$ cat config.mk
export PLATFORM = ihp-sg13g2
export DESIGN_NAME = ibex_crypto_ctrl
export DESIGN_NICKNAME = d
export VERILOG_FILES = /design/src/rtl/ibex_crypto_ctrl.sv
export SDC_FILE = /design/constraint.sdc
export NUM_CORES = 1
export LEC_CHECK = 0
export ABC_AREA = 1
export ABC_CLOCK_PERIOD_IN_PS = 1200
export BUFFER_PORTS_ARGS = -buffer_cell sg13g2_buf_2
export CORE_MARGIN = 22
export CORE_UTILIZATION = 45
export DETAILED_ROUTE_END_ITERATION = 10
export GPL_TIMING_DRIVEN = 0
export PLACE_DENSITY = 0.78
export REMOVE_ABC_BUFFERS = 1
export SETUP_SLACK_MARGIN = 0.5
export SYNTH_ARGS = -nofsm -noshare
export SYNTH_HDL_FRONTEND = slang
export SYNTH_SLANG_ARGS = --single-unit
$ cat constraint.sdc
create_clock -name clk_i -period 1.2 [get_ports clk_i]
set_clock_uncertainty 0.1 [all_clocks]
set_input_delay 0.06 -clock clk_i [delete_from_list [all_inputs] [get_ports clk_i]]
set_output_delay 0.06 -clock clk_i [all_outputs]
set_load 0.02 [all_outputs]
$ cat src/rtl/ibex_crypto_ctrl.sv
// Crypto issue controller: accepts one SHA2/AES op, enables the unit, captures and holds its result.
// Latency: accept at edge 0, unit enabled cycles 1..L, valid_o from cycle L+1 (L = per-unit parameter).
// Backpressure: req_ready_o low while an op is executing or a result waits for ready_id_i; flush aborts.
package ibex_crypto_ctrl_pkg;
   typedef logic [2:0] sha2_op_t;
endpackage

module ibex_crypto_ctrl
   import ibex_crypto_ctrl_pkg::*;
#(
   parameter int unsigned Sha2Latency = 1,
   parameter int unsigned AesLatency  = 2
) (
   input  logic        clk_i,
   input  logic        rst_ni,
   input  logic        req_valid_i,
   output logic        req_ready_o,
   input  logic        req_sel_i,
   input  sha2_op_t    sha2_op_i,
   input  logic        aes_mix_i,
   input  logic [1:0]  aes_bs_i,
   input  logic [31:0] op_a_i,
   input  logic [31:0] op_b_i,
   input  logic        flush_i,
   input  logic        ready_id_i,
   output logic        sha2_en_o,
   output sha2_op_t    sha2_op_o,
   output logic        aes_en_o,
   output logic        aes_mix_o,
   output logic [1:0]  aes_bs_o,
   output logic [31:0] unit_a_o,
   output logic [31:0] unit_b_o,
   input  logic [31:0] sha2_result_i,
   input  logic [31:0] aes_result_i,
   output logic [31:0] result_o,
   output logic        valid_o,
   output logic        busy_o
);

   typedef enum logic [1:0] {
      IDLE = 2'd0,
      EXEC = 2'd1,
      DONE = 2'd2
   } state_e;

   // Counter preload: remaining EXEC cycles after the first one.
   localparam logic [3:0] Sha2Cnt = 4'(Sha2Latency - 1);
   localparam logic [3:0] AesCnt  = 4'(AesLatency - 1);

   state_e      state_q, state_d;
   logic [3:0]  cnt_q;
   logic        sel_q;
   sha2_op_t    op_q;
   logic        mix_q;
   logic [1:0]  bs_q;
   logic [31:0] a_q, b_q;
   logic [31:0] result_q;
   logic        accept;
   logic        capture;

   // State register.
   always_ff @(posedge clk_i or negedge rst_ni) begin
      if (!rst_ni) begin
         state_q <= IDLE;
      end else begin
         state_q <= state_d;
      end
   end

   // Operand latches, cycle counter and result capture; flush wipes counter and result.
   always_ff @(posedge clk_i or negedge rst_ni) begin
      if (!rst_ni) begin
         cnt_q    <= '0;
         sel_q    <= 1'b0;
         op_q     <= '0;
         mix_q    <= 1'b0;
         bs_q     <= '0;
         a_q      <= '0;
         b_q      <= '0;
         result_q <= '0;
      end else if (flush_i) begin
         cnt_q    <= '0;
         result_q <= '0;
      end else begin
         if (accept) begin
            sel_q <= req_sel_i;
            op_q  <= sha2_op_i;
            mix_q <= aes_mix_i;
            bs_q  <= aes_bs_i;
            a_q   <= op_a_i;
            b_q   <= op_b_i;
            cnt_q <= req_sel_i ? AesCnt : Sha2Cnt;
         end else if (state_q == EXEC && cnt_q != 4'd0) begin
            cnt_q <= cnt_q - 4'd1;
         end
         if (capture) begin
            result_q <= sel_q ? aes_result_i : sha2_result_i;
         end
      end
   end

   // Next-state and unit drive; unit-facing outputs are gated to zero outside EXEC.
   always_comb begin
      state_d     = state_q;
      capture     = 1'b0;
      sha2_en_o   = 1'b0;
      sha2_op_o   = '0;
      aes_en_o    = 1'b0;
      aes_mix_o   = 1'b0;
      aes_bs_o    = '0;
      unit_a_o    = '0;
      unit_b_o    = '0;
      req_ready_o = ((state_q == IDLE) || (state_q == DONE && ready_id_i)) && !flush_i;
      accept      = req_valid_i && req_ready_o;
      case (state_q)
         IDLE: begin
            if (accept) state_d = EXEC;
         end
         EXEC: begin
            unit_a_o = a_q;
            unit_b_o = b_q;
            if (sel_q) begin
               aes_en_o  = 1'b1;
               aes_mix_o = mix_q;
               aes_bs_o  = bs_q;
            end else begin
               sha2_en_o = 1'b1;
               sha2_op_o = op_q;
            end
            if (cnt_q == 4'd0) begin
               capture = 1'b1;
               state_d = DONE;
            end
         end
         DONE: begin
            if (ready_id_i) state_d = accept ? EXEC : IDLE;
         end
         default: state_d = IDLE;
      endcase
      if (flush_i) state_d = IDLE;
   end

   assign result_o = result_q;
   assign valid_o  = (state_q == DONE);
   assign busy_o   = (state_q != IDLE);

   // Latency parameters must fit the 4-bit counter and be non-zero; units are mutually exclusive.
   a_lat_range: assert property (@(posedge clk_i)
      (Sha2Latency >= 1) && (Sha2Latency <= 15) && (AesLatency >= 1) && (AesLatency <= 15));
   a_one_hot_en: assert property (@(posedge clk_i) disable iff (!rst_ni)
      !(sha2_en_o && aes_en_o));

endmodule
Yosys cells after proc, flatten, opt, wreduce, memory -nomap -nowiden

Cells that the tools add are included.

Input port bits: 140
Logic and storage cells: 57
Flip-flop bits (word level): 109
Output and inout port bits: 107

Bitwise operators: 1
Mux-type cells: 27
Equal/unequal tests: 5
$add $sub $neg: 1
Reductions and logical operators: 14

Operators with widths:

| cell                | number |
|---|---|
| $mux 32             | 5 |
| $mux 2              | 6 |
| $mux 4              | 3 |
| $mux 1              | 10 |
| $mux 3              | 2 |
| $ne 3x3->1 const B  | 2 |
| $pmux 2 s3          | 1 |
| $logic_and 1x1->1   | 4 |
| $logic_not 4->1     | 1 |
| $reduce_bool 2->1   | 2 |
| $reduce_bool 4->1   | 1 |
| $sub 4x1->4 const B | 1 |
| $ne 3x2->1 const B  | 1 |
| $reduce_and 3->1    | 1 |
| $reduce_bool 3->1   | 1 |
| $eq 2x1->1 const B  | 1 |
| $eq 2x2->1 const B  | 1 |
| $logic_not 2->1     | 1 |
| $reduce_and 2->1    | 1 |
| $logic_not 1->1     | 1 |
| $logic_or 1x1->1    | 1 |
| $not 1->1           | 1 |

Depth between registers and ports, before layout

Depth after elaboration: 9
Depth in mapped cells: 9
Gate-level depth less buffers: 9

Worst setup path before layout

OpenSTA, ideal clock, no wires.

Path type: flip-flop to flip-flop
Start point: reg cnt_q[0]
End point: reg result_q[10] (netlist: result_o[10])
Clock period less this slack: 1.124 ns
Cell stages (with the launch flop): 10
Library setup time: 0.126 ns
Required time: 0.974 ns
Buffers on the path: 3
Slack: 0.076 ns
Data arrival time: 0.898 ns
Cell sequence: dfrbpq_1 > nor2_2 > nand3_1 > buf_4 > nor2_2 > nor2_2 > buf_8 > buf_16 > nand2_2 > o21ai_1

Cells in the longest elaborated chain, start to end: 4

Ends and longest elaborated chain:

| element                     | RTL line | text |
|---|---|---|
| start: declaration          | 51       | `logic [3:0] cnt_q;` |
| start signal: assignment    | 92       | `cnt_q <= req_sel_i ? AesCnt : Sha2Cnt;` |
| start signal: assignment    | 94       | `cnt_q <= cnt_q - 4'd1;` |
| $logic_not 4->1             | 130      | `if (cnt_q == 4'd0) begin` |
| $mux 1                      | 130      |  |
| $mux 1                      | 115      | `case (state_q)` |
| $reduce_bool 2->1 (no line) | --       |  |
| end signal: assignment      | 97       | `result_q <= sel_q ? aes_result_i : sha2_result_i;` |
| end: declaration            | 57       | `logic [31:0] result_q;` |

Every way passes these cells.
A chain may end at the register's enable or synchronous reset.

Worst setup path after layout

Start point: reg state_q[0]
End point: reg cnt_q[1]

Cells in the longest elaborated chain, start to end: 7
Elaborated cells between the ends (all ways): 11
Those cells by class: eq/ne (2); mux (2); reduce/logical (7)

Ends and longest elaborated chain:

| element                  | RTL line | text |
|---|---|---|
| start: declaration       | 50       | `state_e state_q, state_d;` |
| start signal: assignment | 66       | `state_q <= state_d;` |
| $eq 2x2->1               | 113      | `req_ready_o = ((state_q == IDLE) \|\| (state_q == DONE && ready_id_i)) && !flush_i;` |
| $logic_and 1x1->1        | 113      |  |
| $logic_or 1x1->1         | 113      |  |
| $logic_and 1x1->1        | 113      |  |
| $logic_and 1x1->1        | 114      | `accept = req_valid_i && req_ready_o;` |
| $mux 4                   | 85       | `if (accept) begin` |
| $mux 4                   | 81       | `end else if (flush_i) begin` |

Several ways; a longest one is shown, not always the timed one.

==> results.md <==
- The final reports fail on max-fanout violations, negative setup slack.
- The count of pins over their slew limit was 0.
- Of the cells placed in the final design, the portion with a size suffix greater than 1 is approximately 47%.
- The post-synthesis sequential element count is 109.
- In the synthesized netlist, mux cells make up approximately 15% of the area.
- After synthesis, the mean cell area works out to between 15 and 20 um^2.
- The number of buffers created by CTS is 17.
- The worst IR drop on VDD is about 0.014 V.
- The clock sink total is between 100 and 150.
- In the layout the commonest cells are sg13g2_buf_2, sg13g2_dlygate4sd3_1, sg13g2_buf_8.
- The depth of the CTS H-tree is 4.
- For this run, the number of Yosys warnings is 1.
- After floorplanning, the core was divided into 38 placement rows.
- After detailed routing, the number of vias per cell comes to 6.041.
- The worst hold path passes through 5 cells.
- STA classifies the critical path endpoint as a register.
- Combinational cells account for 27.7% of the total power.
- The TritonCTS clock tree is built.
- The routed length on Metal2 is 21690 um.
- Dividing the detail-routed wire length by the instance count gives roughly 36 um.
- On the critical path the largest part of the delay comes from buffers and inverters.
- The first global-routing pass estimated 47310 um of wire.
- The transition time of the tightest slew-check pin is 0.2688 ns.
- The post-route clock period utilization is 124.6%.
- The core region is about 21000 um^2.
- The synthesized netlist contains 22 unique library cells.
- The clock passes through at most 2 buffers.
- The floorplan step set the die width to between 150 and 200 um.
- The worst hold path belongs to the class primary input to register.
- The achievable clock frequency is approximately 0.67 GHz.
- The final hold violation count is 0.
- The most used flip-flop cell after synthesis is sg13g2_dfrbpq_1.
- The number of antenna violations at the first check in global routing is 0.
- The post-route DRC violation count is 0.
- The detailed router's first-iteration violation count is approximately 540.
- Together, buffers and inverters on the worst path number 11.
- The summed instance area of the synthesized netlist is 9571 um^2.
- For the worst-skew pair, the clock arrives at the later sink with an insertion delay of 0.30 ns.
- The max-fanout violation count is 1.
- Detailed placement finished with a half-perimeter wire length of 20810 um.
- Leaving out fill and tap cells, the most frequent cell in the layout is sg13g2_buf_2.
- The final layout net count is between 1000 and 1500.
- Tap insertion was completed with 0 tapcells.
- The repair_antennas step left the layout with diodes totalling 0.
- The net switching power of the design is 2.627 mW.
- The worst setup path is launched from a register.
- After layout, the worst setup slack is -0.2951 ns.
- The leakage power summed over all cells is 443.8 nW.
- Detailed routing placed a total of 10860 um of wire on Metal3.
- Buffers placed on the I/O ports in this run total between 200 and 250.
- Setup repair after global routing could not meet its margin everywhere.
- After synthesis, the largest family of logic cells by area is simple AND/OR/NAND/NOR gates.
- The number of iterations in the first detailed-routing pass is 4.
- The vertical die dimension is ~190 um.
- The number of max-cap violations is 0.
- The number of vias after detailed routing is 6041.
- The buffer cell driving the clock tree root is sg13g2_buf_8.
- The final hold slack is 0.01034 ns.
- In this run switching power makes up between 20 and 25% of total power.
- The minimum clock period after layout is ~1.5 ns.
- In this run the power density over the cells is 693.2 nW/um^2.
- In the final timing run, aggregate negative setup slack is -21.81 ns.
- The fill cell instance count of the final layout is 531.
- The post-place setup slack is -0.9147 ns.
- The share of the synthesized area in compound gates (AO/OA/AOI/OAI) is 5.838%.
- Once the floorplan was initialized, standard cells occupied 45.81% of the core.
- Headroom to the max-slew limit came out at 89.28%.
- In this run the number of cells on the critical path is 15.
- Entering global routing, the biggest net connects 17 pins.
- The xor-xnor portion of the synthesized cell area is 0.3033%.
- The synthesized-area fraction occupied by and/or/nand/nor cells is 17.55%.
- The clock network is responsible for 24.2% of the overall power.
- The data arrival time at the worst-slack endpoint is 1.58 ns.
- The overflow left after global routing is 0.
- The total Metal4 wirelength after detailed routing is 3528 um.
- In this design, the stage delay of the slowest critical-path cell is 0.19 ns.
- The design internal power is 10.07 mW.
- The run finished, with violations left.
- The most frequent cell on the critical path is sg13g2_buf_1.
- The setup-violating endpoint count in the final report is 173.
- The final layout contains routed wiring with a total length of 36080 um.
- On the critical path, the stage with the largest delay is an instance of sg13g2_dfrbpq_2.
- The via count of the first global-routing pass is 5745.
- At the worst endpoint, the required time is 1.28 ns.
- In this run, flip-flops and latches consume 48.0% of the power.
- Relative to the synthesized area, the layout overhead comes to 91.41%.
- Walking the worst path, the cells encountered are inv_2, nor2_2, buf_1, buf_1, buf_1, buf_1, buf_1, buf_1, buf_1, buf_1, buf_2, nand2_2, inv_4, nand3_1, nand2_2.
- During I/O placement, the number of pins put on the boundary was 247.
- The fraction of the yosys area taken by sequential cells is 55.79%.
- The final antenna-violating net count is 0.
- The number of standard cells after synthesis is 488.
- The critical path is of the register to register type.
- The clock-pin transition on the worst setup and hold timing paths is approximately 0.03 ns.
- The floorplan step defined a die boundary enclosing roughly 36000 um^2.
- The last weighted congestion value of the routability-driven placer is 0.5748.
- Counting cells, the worst reg-to-reg path comes to 15.
- Of all nets on the critical path, the largest fanout is 3.
- The total power draw is roughly 13 mW.
- The overall fraction of global-route tracks in use is about 12%.
- The total of hold buffers inserted after clock tree synthesis is between 100 and 150.
sequential cells by signal (all words and copies together) (netlist names):
signal and count:
a_q 32, b_q 32, bs_q 2, cnt_q 4
mix_q 1, op_q 3, result_o 32, sel_q 1
state_q 2
per-layer routing:
| layer | global-route usage, % | share of wire, % | vias up |
|---|---|---|---|
| Metal4 | 2.441 | 9.8 | 0 |
| Metal3 | 13.37 | 30 | 367 |
| Metal2 | 35.16 | 60 | 2950 |
| Metal5 | 0 | 0 | - |
| Metal1 | - | - | 2724 |
final timing paths:
| check | startpoint | endpoint | slack (ns) |
|---|---|---|---|
| min in group asynchronous | rst_ni | result_o[30]$_DFFE_PN0P_ | 0.05 |
| hold reg to reg | cnt_q[3]$_DFFE_PN0P_ | cnt_q[3]$_DFFE_PN0P_ | 0.20 |
| hold / removal | aes_result_i[4] | result_o[4]$_DFFE_PN0P_ | 0.01 |
| setup / recovery | state_q[0]$_DFFE_PN0P_ | cnt_q[1]$_DFFE_PN0P_ | -0.30 |
| setup reg to reg | state_q[0]$_DFFE_PN0P_ | cnt_q[1]$_DFFE_PN0P_ | -0.30 |
| max in group asynchronous | rst_ni | result_o[7]$_DFFE_PN0P_ | 0.56 |
layout make-up:
| type | instances | area (um^2) | area share [%] |
|---|---|---|---|
| clock buffers | 17 | 749.3 | 4.090 |
| clock inverters | 3 | 16.33 | 0.08914 |
| inverters | 21 | 137.9 | 0.7527 |
| multi-input cells | 326 | 3917 | 21.38 |
| flip-flops and latches | 109 | 5403 | 29.49 |
| repair buffers | 524 | 8096 | 44.19 |
per-stage QoR:
stage               instances  utilization, %  cell area [um^2]
CTS                       963           77.54             16200
finish                   1000           87.69             18320
global placement          702           54.37             11360
global route             1000           87.69             18320
detailed placement        771           56.77             11860
floorplan                 456               -              9126
tightest hold or removal path: cells and delay by family:
| kind | cells | cell delay, ns |
|---|---|---|
| AO/OA/AOI/OAI | 2 | 0.10 |
| AND/OR/NAND/NOR | 2 | 0.14 |
| buffers and inverters | 1 | 0.05 |
timing repair:
item                                    in CTS  in global routing
resized for setup                          183                191
hold endpoints to repair                   105                  1
pin swaps                                    9                 12
setup buffers                               45                 37
endpoints found under the setup margin     240                248
power groups by stage:
| stage | sequential, mW | clock (mW) | combinational, mW |
|---|---|---|---|
| 2_1_floorplan | 6.07 | 0 | 1.19 |
| 3_3_place_gp | 6.10 | 0 | 1.87 |
| 3_5_place_dp | 6.05 | 0 | 1.94 |
| 4_1_cts | 6.06 | 3.08 | 2.62 |
| 5_1_grt | 6.15 | 3.20 | 3.67 |
| 6_report | 6.10 | 3.08 | 3.52 |
logic make-up (layout without fill, tap and decap cells):
group	Yosys count	after routing
flip-flops	109	109
AND/OR/NAND/NOR	186	186
AO/OA/AOI/OAI	61	61
multiplexers	77	77
XOR/XNOR	2	2
buffers and inverters	53	565
cell usage after synthesis (6+ instances only):
cell type / count / area [um^2]
sg13g2_dfrbpq_1: 109 / 5340
sg13g2_nand2b_1: 51 / 462.7
sg13g2_nand2_1: 20 / 145.2
sg13g2_buf_1: 14 / 101.6
sg13g2_nor2b_1: 65 / 589.7
sg13g2_and2_1: 6 / 54.43
sg13g2_nor2_1: 8 / 58.06
sg13g2_o21ai_1: 59 / 535.2
sg13g2_inv_1: 19 / 103.4
sg13g2_nand3_1: 12 / 108.9
sg13g2_nand2_2: 20 / 217.7
sg13g2_mux2_1: 77 / 1397
sg13g2_buf_4: 9 / 130.6
Power figures use the tool's default switching activity.
